**config.mk**
```make
export PLATFORM = ihp-sg13g2
export DESIGN_NAME = intr_ctrl
export DESIGN_NICKNAME = d
export VERILOG_FILES = /design/src/rtl/intr_ctrl.sv
export SDC_FILE = /design/constraint.sdc
export NUM_CORES = 1
export LEC_CHECK = 0
export ABC_AREA = 1
export BUFFER_PORTS_ARGS = -buffer_cell sg13g2_buf_2
export CAP_MARGIN = 25
export CORE_MARGIN = 25
export CORE_UTILIZATION = 41
export DETAILED_ROUTE_END_ITERATION = 10
export PLACE_DENSITY = 0.76
export SLEW_MARGIN = 20
export SYNTH_ARGS = -nofsm -noshare
export SYNTH_HDL_FRONTEND = slang
export SYNTH_SLANG_ARGS = --single-unit
```
**constraint.sdc**
```tcl
create_clock -name clk_ -period 1.05 [get_ports clk_]
set_clock_uncertainty 0.15 [all_clocks]
set_input_delay 0.105 -clock clk_ [delete_from_list [all_inputs] [get_ports clk_]]
set_output_delay 0.105 -clock clk_ [all_outputs]
set_load 0.02 [all_outputs]
```
**src/rtl/intr_ctrl.sv**
```systemverilog
// intr_ctrl: 8085-style interrupt controller (TRAP, RST7.5/6.5/5.5, INTR).
// Latches and masks sources, runs SIM/RIM and EI delay, and arbitrates at
// instruction boundaries.
//
// Ports:
//   clk_, rst_           clock, async active-high reset
//   trap, rst75, rst65,  interrupt pins (synchronous to clk_)
//   rst55, intr
//   sid                  serial input pin
//   inst_ei, inst_di,    decoder pulses
//   inst_sim, sim_dat    SIM pulse and accumulator value
//   sample               instruction boundary pulse
//   int_ack              acknowledge / restart cycle started
//   int_req, int_src,    accepted request, its source code,
//   int_vec, int_ext     restart vector and external-opcode flag
//   wake                 any eligible request (halt exit)
//   inte                 interrupt-enable flag
//   sod                  serial output pin
//   rim_dat              RIM value
module intr_ctrl (
   input  logic        clk_,
   input  logic        rst_,
   input  logic        trap,
   input  logic        rst75,
   input  logic        rst65,
   input  logic        rst55,
   input  logic        intr,
   input  logic        sid,
   input  logic        inst_ei,
   input  logic        inst_di,
   input  logic        inst_sim,
   input  logic [7:0]  sim_dat,
   input  logic        sample,
   input  logic        int_ack,
   output logic        int_req,
   output logic [2:0]  int_src,
   output logic [15:0] int_vec,
   output logic        int_ext,
   output logic        wake,
   output logic        inte,
   output logic        sod,
   output logic [7:0]  rim_dat
);

   localparam logic IDLE = 1'b0;
   localparam logic PEND = 1'b1;

   localparam logic [2:0] SRC_NONE = 3'd0;
   localparam logic [2:0] SRC_TRAP = 3'd1;
   localparam logic [2:0] SRC_R75  = 3'd2;
   localparam logic [2:0] SRC_R65  = 3'd3;
   localparam logic [2:0] SRC_R55  = 3'd4;
   localparam logic [2:0] SRC_INTR = 3'd5;

   localparam logic [15:0] VEC_TRAP = 16'h0024;
   localparam logic [15:0] VEC_R75  = 16'h003C;
   localparam logic [15:0] VEC_R65  = 16'h0034;
   localparam logic [15:0] VEC_R55  = 16'h002C;

   logic       state;
   logic       trap_q;
   logic       r75_q;
   logic       trap_lat;
   logic       r75_lat;
   logic [2:0] m;
   logic       ie;
   logic       ei_dly;
   logic       sod_r;

   logic       trap_edge;
   logic       r75_edge;
   logic       req_trap;
   logic       req_r75;
   logic       req_r65;
   logic       req_r55;
   logic       req_intr;
   logic       ack_ok;
   logic       smp_ok;
   logic       sim_clr75;
   logic [2:0] sel_src;
   logic [15:0] sel_vec;
   logic       sel_ext;
   logic       unused_sim5;

   assign unused_sim5 = sim_dat[5];

   // ------------------------------------------------------------
   // Source qualification
   // ------------------------------------------------------------
   assign trap_edge = trap & ~trap_q;
   assign r75_edge  = rst75 & ~r75_q;

   // TRAP needs both the latched edge and the level still present
   assign req_trap = trap_lat & trap;
   assign req_r75  = r75_lat & ~m[2] & ie;
   assign req_r65  = rst65 & ~m[1] & ie;
   assign req_r55  = rst55 & ~m[0] & ie;
   assign req_intr = intr & ie;

   assign wake = req_trap | req_r75 | req_r65 | req_r55 | req_intr;

   assign ack_ok    = (state == PEND) & int_ack;
   assign smp_ok    = (state == IDLE) & sample;
   assign sim_clr75 = inst_sim & sim_dat[4];

   // ------------------------------------------------------------
   // Fixed-priority select
   // ------------------------------------------------------------
   always_comb begin
      sel_src = SRC_NONE;
      sel_vec = 16'h0000;
      sel_ext = 1'b0;
      priority case (1'b1)
         req_trap: begin
            sel_src = SRC_TRAP;
            sel_vec = VEC_TRAP;
         end
         req_r75: begin
            sel_src = SRC_R75;
            sel_vec = VEC_R75;
         end
         req_r65: begin
            sel_src = SRC_R65;
            sel_vec = VEC_R65;
         end
         req_r55: begin
            sel_src = SRC_R55;
            sel_vec = VEC_R55;
         end
         req_intr: begin
            sel_src = SRC_INTR;
            sel_ext = 1'b1;
         end
         default: begin
            sel_src = SRC_NONE;
         end
      endcase
   end

   // ------------------------------------------------------------
   // Pin history and edge latches
   // ------------------------------------------------------------
   always_ff @(posedge clk_ or posedge rst_) begin
      if (rst_) begin
         trap_q <= 1'b0;
         r75_q  <= 1'b0;
      end else begin
         trap_q <= trap;
         r75_q  <= rst75;
      end
   end

   // A new edge beats a clear arriving in the same cycle
   always_ff @(posedge clk_ or posedge rst_) begin
      if (rst_) begin
         trap_lat <= 1'b0;
      end else if (trap_edge) begin
         trap_lat <= 1'b1;
      end else if (ack_ok && int_src == SRC_TRAP) begin
         trap_lat <= 1'b0;
      end
   end

   always_ff @(posedge clk_ or posedge rst_) begin
      if (rst_) begin
         r75_lat <= 1'b0;
      end else if (r75_edge) begin
         r75_lat <= 1'b1;
      end else if (sim_clr75 ||
                   (ack_ok && int_src == SRC_R75)) begin
         r75_lat <= 1'b0;
      end
   end

   // ------------------------------------------------------------
   // SIM: mask and serial output
   // ------------------------------------------------------------
   always_ff @(posedge clk_ or posedge rst_) begin
      if (rst_) begin
         m     <= 3'b111;
         sod_r <= 1'b0;
      end else if (inst_sim) begin
         if (sim_dat[3]) m <= sim_dat[2:0];
         if (sim_dat[6]) sod_r <= sim_dat[7];
      end
   end

   // ------------------------------------------------------------
   // Interrupt enable with one-instruction EI delay.
   // Later statements override earlier ones: DI wins over all.
   // ------------------------------------------------------------
   always_ff @(posedge clk_ or posedge rst_) begin
      if (rst_) begin
         ie     <= 1'b0;
         ei_dly <= 1'b0;
      end else begin
         if (smp_ok) begin
            ie     <= ei_dly;
            ei_dly <= 1'b0;
         end
         if (inst_ei) begin
            ei_dly <= 1'b1;
         end
         if (ack_ok) begin
            ie     <= 1'b0;
            ei_dly <= 1'b0;
         end
         if (inst_di) begin
            ie     <= 1'b0;
            ei_dly <= 1'b0;
         end
      end
   end

   // ------------------------------------------------------------
   // Request state machine
   // ------------------------------------------------------------
   always_ff @(posedge clk_ or posedge rst_) begin
      if (rst_) begin
         state   <= IDLE;
         int_src <= SRC_NONE;
         int_vec <= 16'h0000;
         int_ext <= 1'b0;
      end else begin
         case (state)
            IDLE: begin
               if (sample && wake) begin
                  state   <= PEND;
                  int_src <= sel_src;
                  int_vec <= sel_vec;
                  int_ext <= sel_ext;
               end
            end
            PEND: begin
               // sample is ignored here; ack returns to IDLE
               if (int_ack) begin
                  state   <= IDLE;
                  int_src <= SRC_NONE;
                  int_vec <= 16'h0000;
                  int_ext <= 1'b0;
               end
            end
            default: begin
               state <= IDLE;
            end
         endcase
      end
   end

   // ------------------------------------------------------------
   // Outputs
   // ------------------------------------------------------------
   assign int_req = (state == PEND);
   assign inte    = ie;
   assign sod     = sod_r;

   // Pin fields are forced low during reset so RIM reads its reset pattern
   assign rim_dat = {sid, r75_lat, rst65 & ~rst_, rst55 & ~rst_,
                     ie, m};

endmodule

```
==> flow_metrics.env, run 1 <==
export IMPL_wl_per_cell_um=24.4
export IMPL_drt_initial_drc_count=103
export IMPL_critPathCaptureType="register"
export IMPL_drv_fanout=0
export IMPL_drive_gt1_frac=0.320
export IMPL_cp_slowest_cell="dfrbpq_1"
export IMPL_arrival_ns=1.19
export IMPL_status="finished with violations"
export IMPL_syn2layout_area_growth_pct=51.1
export IMPL_coreArea_mm2=0.00377
export IMPL_antenna_found_initial=0
export IMPL_max_slew_margin=0.930
export IMPL_reg2regPathDepth=8
export IMPL_drt_drc_violations_left=0
export IMPL_start_kind="register"
export IMPL_finalHoldViolCount=0
export IMPL_critical_path_top_delay_family="simple AND/OR/NAND/NOR gates"
export IMPL_clk_latency_ns=0.20
export IMPL_clock_fmax_mhz=790
export IMPL_hp_class="in -> reg"
export IMPL_fin_crit_sh=1.21
export IMPL_crit_buf_inv=3
export IMPL_ir_drop_mv=6.06
export IMPL_r2r_start="r75_lat$_DFFE_PP0P_"
export IMPL_grt_pass1_wl_mm=7.06
export IMPL_grt_busiest_layer="Metal2"
export IMPL_cpPeakStageDelay_ns=0.23
export IMPL_max_cap_violations=0
export IMPL_synth_distinct_cells=16
export IMPL_cts_root_buf="buf_2"
export IMPL_hold_depth=5
export IMPL_grt_overflow=0
export IMPL_rows=16
export IMPL_cts_buffer_depth=2
export IMPL_dieWidth_um=113
export IMPL_ys_ff_latch=17
export IMPL_final_nets=214
export IMPL_nWellTaps=0
export IMPL_yosys_area_top_type="dfrbpq_1"
export IMPL_post_synth_top_count_cell="nand2_1"
export IMPL_crit_type="reg -> reg"
export IMPL_path_cells="nand3_1 -> nor2b_2 -> nand3_1 -> buf_1 -> nand2_2 -> buf_2 -> buf_1 -> o21ai_1"
export IMPL_synth_cells=116
export IMPL_die_h_um=113
export IMPL_grt_max_degree=9
export IMPL_setup_violations=8
export IMPL_syn_area_mm2=0.00163
export IMPL_clk_pin_slew_ns=0.06
export IMPL_p_per_area_mw_per_mm2=757
export IMPL_grt_util_metal4=0
export IMPL_finalSetupTns_ns=-1.55
export IMPL_wl_metal4_um=201
export IMPL_synth_common_cells="nand2_1, buf_1, dfrbpq_1, inv_1, nand3_1"
export IMPL_hpwl_mm=3.32
export IMPL_yosys_area_top_type_share=0.512
export IMPL_portBuffers=37
export IMPL_drt_total_wl_mm=4.73
export IMPL_vias=983
export IMPL_dp_cells=162
export IMPL_required_ns=0.98
export IMPL_grt_pass1_vias=972
export IMPL_ctsHtreeMaxLevel=2
export IMPL_wl_metal3_mm=1.73
export IMPL_cts_num_sinks=17
export IMPL_dieArea_mm2=0.0128
export IMPL_hold_end="inte$_DFFE_PP0P_"
export IMPL_synth_top_cells_by_area="dfrbpq_1, nand2_1, buf_1"
export IMPL_pre_cts_ws_ns=-0.0467
export IMPL_worstHoldStart="sample"
export IMPL_routed_via_density=5.07
export IMPL_detail_route_antenna_nets=0
export IMPL_metal2_length_mm=2.78
export IMPL_firstDrtPassIters=4
export IMPL_initial_core_util=0.431
export IMPL_rsz0062_at_grt="true"
export IMPL_leakagePower_nw=97.0
export IMPL_fin_cells=194
export IMPL_worst_slew_pin_slew_ns=0.175
export IMPL_synth_seq_area_share=0.512
export IMPL_synthFlopType="dfrbpq_1"
export IMPL_yosysWarnings=1
export IMPL_cts_tree="done"
export IMPL_use_metal3=0.0705
export IMPL_violations="setup timing"
export IMPL_grt_usage=0.0545
export IMPL_antenna_cells=0
export IMPL_r2r_setup_slack_ns=-0.22
export IMPL_gp_congestion=0.494
export IMPL_io_pins=53
export IMPL_final_max_slew_viol_count=0
export IMPL_grtUsagemetal2=0.159
export IMPL_layout_setup_ws_ns=-0.217
export IMPL_cts_inserted_buffers=5
export IMPL_worstPathMaxFanout=4
export IMPL_timing_rr_end="int_req$_DFF_PP0_"
export IMPL_fin_crit_ns=1.27
export IMPL_top_regs="int_src: 3 flops, m: 3 flops, int_vec: 2 flops"
export IMPL_avgSynthCellArea_um2=14.0
==> layout make-up <==
cell class | count | area, µm²
Timing Repair Buffer | 76 | 789
Multi-Input combinational cell | 67 | 604
Sequential cell | 17 | 836
Clock inverter | 3 | 16.3
Inverter | 14 | 78.0
Clock buffer | 5 | 45.4
Tie cell | 12 | 87.1
Fill cell | 210 | 1320
==> power by group <==
part,switching [mW],internal [mW]
Combinational,0.305,0.242
Clock,0.160,0.103
Sequential,0.0480,1.00
Total,0.513,1.35
==> worst reg2reg max path, stage delays in order (launching register included) <==
cell	delay, ns
dfrbpq_1	0.23
nand3_1	0.17
nor2b_2	0.14
nand3_1	0.06
buf_1	0.09
nand2_2	0.10
buf_2	0.11
buf_1	0.07
o21ai_1	0.03
==> worst max path at each step <==
stage,start,to,slack (ns),depth (start not counted)
2_1_floorplan,inte$_DFFE_PP0P_,int_ext$_DFFE_PP0P_,-0.15,7
3_3_place_gp,inte$_DFFE_PP0P_,int_ext$_DFFE_PP0P_,0.003,8
3_5_place_dp,inte$_DFFE_PP0P_,int_src[1]$_DFFE_PP0P_,-0.05,8
4_1_cts,m[1]$_DFFE_PP1P_,wake,-0.09,6
5_1_grt,r75_lat$_DFFE_PP0P_,int_req$_DFF_PP0_,-0.29,8
6_report,r75_lat$_DFFE_PP0P_,int_req$_DFF_PP0_,-0.22,8
==> cell families (layout without fill, tap and decap cells) <==
logic type / after synthesis / after routing / share of synthesized area
simple gates: 53 / 53 / 0.277
buf+inv: 31 / 98 / 0.123
flops: 17 / 17 / 0.512
compound gates: 13 / 13 / 0.0725
other cells: 1 / 12 / 0.00446
mux: 1 / 1 / 0.0112
==> repair_timing <==
item	4_1_cts	5_1_grt
setup buffers	7	4
endpoints found under the hold margin	11	0
hold buffers	13	0
pin swaps	5	3
endpoints found under the setup margin	8	8
resized for setup	3	8
==> routing by layer <==
metal | vias to the layer above | part of all wire
Metal3 | 26 | 0.37
Metal4 | 2 | 0.042
Metal1 | 506 | -
Metal5 | - | 0.0036
Metal2 | 449 | 0.59
==> stage by stage <==
stage	util	instance area (µm²)	hold slack (ns)	power, mW
floorplan	-	1710	-0.0128	1.32
global placement	0.542	2050	0.0533	1.49
detailed placement	0.542	2050	0.0543	1.50
CTS	0.634	2390	0.0332	1.82
global route	0.651	2460	0.0430	1.97
finish	0.651	2460	0.0526	1.86
==> cells in the final DEF (no fill, tap or decap), drive strengths merged <==
master	instances
nand2b	3
o21ai	7
a21oi	6
dfrbpq	17
nand3	12
mux2	1
nor3	1
nor2	7
buf	68
inv	17
nor2b	4
nor4	1
nand2	25
dlygate4sd3	13
tielo	12
Note: power is estimated with default switching activity, not from simulation.
==> run 2, diff against run 1 <==
--- a/config.mk
+++ b/config.mk
@@ -8,11 +8,11 @@
 export ABC_AREA = 1
 export BUFFER_PORTS_ARGS = -buffer_cell sg13g2_buf_2
 export CAP_MARGIN = 25
-export CORE_MARGIN = 25
-export CORE_UTILIZATION = 41
+export CORE_AREA = 25 25 88 91
+export CTS_BUF_LIST = sg13g2_buf_4
 export DETAILED_ROUTE_END_ITERATION = 10
-export PLACE_DENSITY = 0.76
-export SLEW_MARGIN = 20
+export DIE_AREA = 0 0 113 116
+export PLACE_DENSITY = 0.77
 export SYNTH_ARGS = -nofsm -noshare
 export SYNTH_HDL_FRONTEND = slang
 export SYNTH_SLANG_ARGS = --single-unit
==> run 2 against run 1 <==
- the run still ends with setup timing unresolved
- final area is 3.3% lower
- sequential power hardly changed
- count of clock-buffer cells in the layout unchanged
- wire length fell by 5.1%
- highest routed layer is now Metal4
- global-route usage fell by 0.39 points
- via count fell by 3.8%
- maximum frequency rose by 10%
- sequential share of layout area is 1.2 points higher
==> flow_metrics.env, run 2 (same netlist as run 1, synthesis figures left out) <==
export IMPL_p_sw_frac=0.260
export IMPL_grt_usage=0.0506
export IMPL_grt_overflow=0
export IMPL_clock_power_share=0.180
export IMPL_wl_per_cell_um=24.0
export IMPL_final_nets=207
export IMPL_antenna_found_initial=0
export IMPL_arrival_ns=0.89
export IMPL_drt_drc_violations_left=0
export IMPL_drt_total_wl_mm=4.49
export IMPL_initial_core_util=0.405
export IMPL_start_kind="register"
export IMPL_routed_via_density=5.06
export IMPL_worstPathMaxFanout=5
export IMPL_hold_ws_ns=0.0168
export IMPL_cts_buffer_depth=2
export IMPL_worst_slew_pin_slew_ns=0.200
export IMPL_required_ns=0.79
export IMPL_die_h_um=116
export IMPL_antenna_cells=0
export IMPL_p_per_area_mw_per_mm2=802
export IMPL_p_int_mw=1.41
export IMPL_setup_violations=8
export IMPL_place_area_mm2=0.00207
export IMPL_gp_congestion=0.518
export IMPL_cts_inserted_buffers=5
export IMPL_grt_pass1_vias=980
export IMPL_final_util=0.592
export IMPL_coreArea_mm2=0.00401
export IMPL_dieWidth_um=113
export IMPL_rows=17
export IMPL_max_slew_margin=0.920
export IMPL_drt_initial_drc_count=60
export IMPL_violations="setup timing"
export IMPL_ir_drop_mv=8.05
export IMPL_fin_area_mm2=0.00238
export IMPL_top_regs="int_src: 3 flops, m: 3 flops, int_vec: 2 flops"
export IMPL_syn2layout_area_growth_pct=46.1
export IMPL_rsz0062_at_grt="true"
export IMPL_ctsHtreeMaxLevel=2
export IMPL_hp_class="in -> reg"
export IMPL_grt_pass1_wl_mm=6.88
export IMPL_dp_cells=166
export IMPL_drive_gt1_frac=0.305
export IMPL_clk_latency_ns=0.19
export IMPL_layout_commonest_cell="buf_2"
export IMPL_combPwrFrac=0.267
export IMPL_nFillCells=222
export IMPL_finalSetupTns_ns=-0.698
export IMPL_final_max_slew_viol_count=0
export IMPL_io_pins=53
export IMPL_hpwl_mm=3.52
export IMPL_clock_fmax_mhz=871
export IMPL_multi_input_area_um2=590
export IMPL_cts_num_sinks=17
export IMPL_status="finished with violations"
export IMPL_crit_type="reg -> out"
export IMPL_detail_route_antenna_nets=0
export IMPL_nWellTaps=0
export IMPL_fin_crit_sh=1.09
export IMPL_layout_setup_ws_ns=-0.0979
export IMPL_firstDrtPassIters=4
export IMPL_dieArea_mm2=0.0131
export IMPL_cts_tree="done"
export IMPL_critPathCaptureType="primary output"
export IMPL_max_cap_violations=0
export IMPL_fin_crit_ns=1.15
export IMPL_vias=946
export IMPL_finalHoldViolCount=0
export IMPL_fin_cells=187
export IMPL_p_seq_frac=0.553
export IMPL_p_sw_mw=0.496
export IMPL_drv_fanout=0
export IMPL_clk_pin_slew_ns=0.04
export IMPL_leakagePower_nw=117
export IMPL_final_cell_mix="buf_2, nand2_1, buf_1"
export IMPL_grt_max_degree=9
export IMPL_portBuffers=37
export IMPL_ff_latch_area_um2=836
export IMPL_cts_root_buf="buf_4"
## run 2: cell types whose count changed in the layout (fill, tap and decap cells not counted), sizes merged
| cell | before | now |
|---|---|---|
| buf | 68 | 63 |
| dlygate4sd3 | 13 | 11 |
## run 2: worst paths after layout
kind,start,to,slack (ns),cells after the start
max,inte$_DFFE_PP0P_,wake,-0.1,6
min,sim_dat[6],sod$_DFFE_PP0P_,0.02,3
max reg2reg,inte$_DFFE_PP0P_,int_ext$_DFFE_PP0P_,-0.1,9
min reg2reg,r75_q$_DFF_PP0_,r75_lat$_DFFE_PP0P_,0.10,1
max in group asynchronous,rst_,int_ext$_DFFE_PP0P_,0.45,3
min in group asynchronous,rst_,trap_q$_DFF_PP0_,0.03,2
## run 2: timing repair
action | in CTS | in global routing
setup buffers | 2 | 0
setup endpoints to repair | 7 | 8
pin swaps | 3 | 1
hold buffers | 11 | 0
gates resized for setup | 2 | 3
gates cloned | 0 | 0
hold endpoints to repair | 11 | 0
## run 2: cell type report
cell class	count	area share
Multi-Input combinational cell	67	0.248
Timing Repair Buffer	69	0.293
Inverter	14	0.0328
Clock buffer	5	0.0306
Sequential cell	17	0.352
Clock inverter	3	0.00688
Tie cell	12	0.0367
## run 2: worst max-delay path, stage by stage (launching register included)
cell	delay [ns]
dfrbpq_2	0.22
nand3_1	0.14
nor2b_2	0.09
nor2b_2	0.05
nand3_1	0.05
buf_2	0.09
buf_8	0.07
## run 2: power groups by stage
| stage | Sequential [mW] | Combinational, mW | Clock [mW] |
|---|---|---|---|
| final | 1.05 | 0.508 | 0.344 |
| after global routing | 1.06 | 0.558 | 0.390 |
| after CTS | 1.05 | 0.504 | 0.351 |
| after detailed placement | 1.06 | 0.455 | 0 |
| after global placement | 1.06 | 0.445 | 0 |
| after floorplan | 1.09 | 0.229 | 0 |
## run 2: metrics by stage
step	power, mW	worst slack [ns]
3_5_place_dp	1.52	-0.0193
3_3_place_gp	1.50	0.0166
6_report	1.91	-0.0979
2_1_floorplan	1.32	-0.147
5_1_grt	2.01	-0.149
4_1_cts	1.91	-0.0639
## run 2: per-layer routing
layer,global-route usage,wire length (µm),vias up
Metal3,0.0619,1560,30
Metal1,-,-,497
Metal4,0.00316,202,0
Metal2,0.147,2730,419
Metal5,0,0,-
==> run 3, diff against run 2 <==
--- a/config.mk
+++ b/config.mk
@@ -16,3 +16,4 @@
 export SYNTH_ARGS = -nofsm -noshare
 export SYNTH_HDL_FRONTEND = slang
 export SYNTH_SLANG_ARGS = --single-unit
+export TNS_END_PERCENT = 5
==> run 3 against run 2 <==
- the flow still finishes with violations (setup timing)
- register-to-register slack about the same
- global-route usage unchanged
- wire length unchanged
- sequential cell count unchanged
- sequential share of layout area unchanged
- first-iteration DRC count unchanged
- total power unchanged
- maximum frequency unchanged
- via count unchanged
- critical path type unchanged
==> flow_metrics.env, run 3 (same netlist as run 1, synthesis figures left out) <==
export IMPL_hp_class="in -> reg"
export IMPL_pre_cts_ws_ns=-0.0193
export IMPL_cts_buffer_depth=2
export IMPL_top_regs="int_src: 3 flops, m: 3 flops, int_vec: 2 flops"
export IMPL_fin_cells=187
export IMPL_dieWidth_um=113
export IMPL_gp_congestion=0.518
export IMPL_nFillCells=222
export IMPL_layout_setup_ws_ns=-0.0979
export IMPL_layout_commonest_cell="buf_2"
export IMPL_finalHoldViolCount=0
export IMPL_drv_fanout=0
export IMPL_dp_cells=166
export IMPL_finalSetupTns_ns=-0.698
export IMPL_rsz0062_at_grt="true"
export IMPL_clk_pin_slew_ns=0.04
export IMPL_reg2regPathDepth=9
export IMPL_fin_crit_ns=1.15
export IMPL_wl_metal4_um=202
export IMPL_grt_usage=0.0506
export IMPL_cts_inserted_buffers=5
export IMPL_worstPathMaxFanout=5
export IMPL_drive_gt1_frac=0.305
export IMPL_die_h_um=116
export IMPL_rows=17
export IMPL_arrival_ns=0.89
export IMPL_io_pins=53
export IMPL_antenna_found_initial=0
export IMPL_dieArea_mm2=0.0131
export IMPL_grt_max_degree=9
export IMPL_clk_latency_ns=0.19
export IMPL_antenna_cells=0
export IMPL_initial_core_util=0.405
export IMPL_max_cap_violations=0
export IMPL_drt_total_wl_mm=4.49
export IMPL_top_layer="Metal4"
export IMPL_metal2_length_mm=2.73
export IMPL_grt_pass1_wl_mm=6.88
export IMPL_wl_metal3_mm=1.56
export IMPL_grt_overflow=0
export IMPL_final_util=0.592
export IMPL_drt_drc_violations_left=0
export IMPL_setup_violations=8
export IMPL_final_cell_mix="buf_2, nand2_1, buf_1"
export IMPL_portBuffers=37
export IMPL_hold_depth=3
export IMPL_crit_type="reg -> out"
export IMPL_clock_fmax_mhz=871
export IMPL_grt_pass1_vias=980
export IMPL_violations="setup timing"
export IMPL_syn2layout_area_growth_pct=46.1
export IMPL_worst_slew_pin_slew_ns=0.200
export IMPL_coreArea_mm2=0.00401
export IMPL_routed_via_density=5.06
export IMPL_hpwl_mm=3.52
export IMPL_nWellTaps=0
export IMPL_firstDrtPassIters=4
export IMPL_final_max_slew_viol_count=0
export IMPL_max_slew_margin=0.920
export IMPL_drt_initial_drc_count=60
export IMPL_leakagePower_nw=117
export IMPL_p_per_area_mw_per_mm2=802
export IMPL_status="finished with violations"
export IMPL_critPathCaptureType="primary output"
export IMPL_start_kind="register"
export IMPL_vias=946
export IMPL_cts_root_buf="buf_4"
export IMPL_final_nets=207
export IMPL_multi_input_area_um2=590
export IMPL_ff_latch_area_um2=836
export IMPL_cts_tree="done"
export IMPL_ctsHtreeMaxLevel=2
export IMPL_detail_route_antenna_nets=0
export IMPL_required_ns=0.79
export IMPL_wl_per_cell_um=24.0
export IMPL_cts_num_sinks=17
export IMPL_total_power_mw=1.91
export IMPL_fin_crit_sh=1.09
export IMPL_ir_drop_mv=8.05
## run 3: cell counts in the layout (fill, tap and decap cells not counted)
No cell type changed its count.
## run 3: report_power, final
part           switching [mW]  internal, mW
sequential             0.0475          1.01
clock                   0.160         0.183
combinational           0.289         0.220
## run 3: layer usage
metal   up-vias  global-route usage
Metal5        -                   0
Metal3       30              0.0619
Metal4        0             0.00316
Metal2      419               0.147
Metal1      497                   -
## run 3: area by class of cell
cell class                      count  share of cell area
Inverter                           14              0.0328
Timing Repair Buffer               69               0.293
Clock buffer                        5              0.0306
Multi-Input combinational cell     67               0.248
Clock inverter                      3             0.00688
Tie cell                           12              0.0367
Sequential cell                    17               0.352
## run 3: timing repair
action | CTS | global route
setup buffers | 2 | 0
hold buffers | 11 | 0
cloned | 0 | 0
pin swaps | 3 | 1
resized for setup | 2 | 3
setup endpoints to repair | 7 | 8
endpoints found under the hold margin | 11 | 0
## run 3: worst paths after layout
| path | startpoint | endpoint | slack, ns |
|---|---|---|---|
| worst max-delay path | inte$_DFFE_PP0P_ | wake | -0.1 |
| worst min-delay path | sim_dat[6] | sod$_DFFE_PP0P_ | 0.02 |
| worst max register to register | inte$_DFFE_PP0P_ | int_ext$_DFFE_PP0P_ | -0.1 |
| worst min register to register | r75_q$_DFF_PP0_ | r75_lat$_DFFE_PP0P_ | 0.10 |
| max in group asynchronous | rst_ | int_ext$_DFFE_PP0P_ | 0.45 |
| min in group asynchronous | rst_ | trap_q$_DFF_PP0_ | 0.03 |
## run 3: through the flow
step	hold WS, ns	area [µm²]
finish	0.0168	2380
detailed placement	0.0545	2070
CTS	0.0199	2370
global placement	0.0519	2070
floorplan	-0.0128	1710
global route	0.0148	2380
## run 3: worst max-delay path, cell delays in order, from the launching register on
cell and delay (ns):
dfrbpq_2 0.22, nand3_1 0.14, nor2b_2 0.09, nor2b_2 0.05
nand3_1 0.05, buf_2 0.09, buf_8 0.07
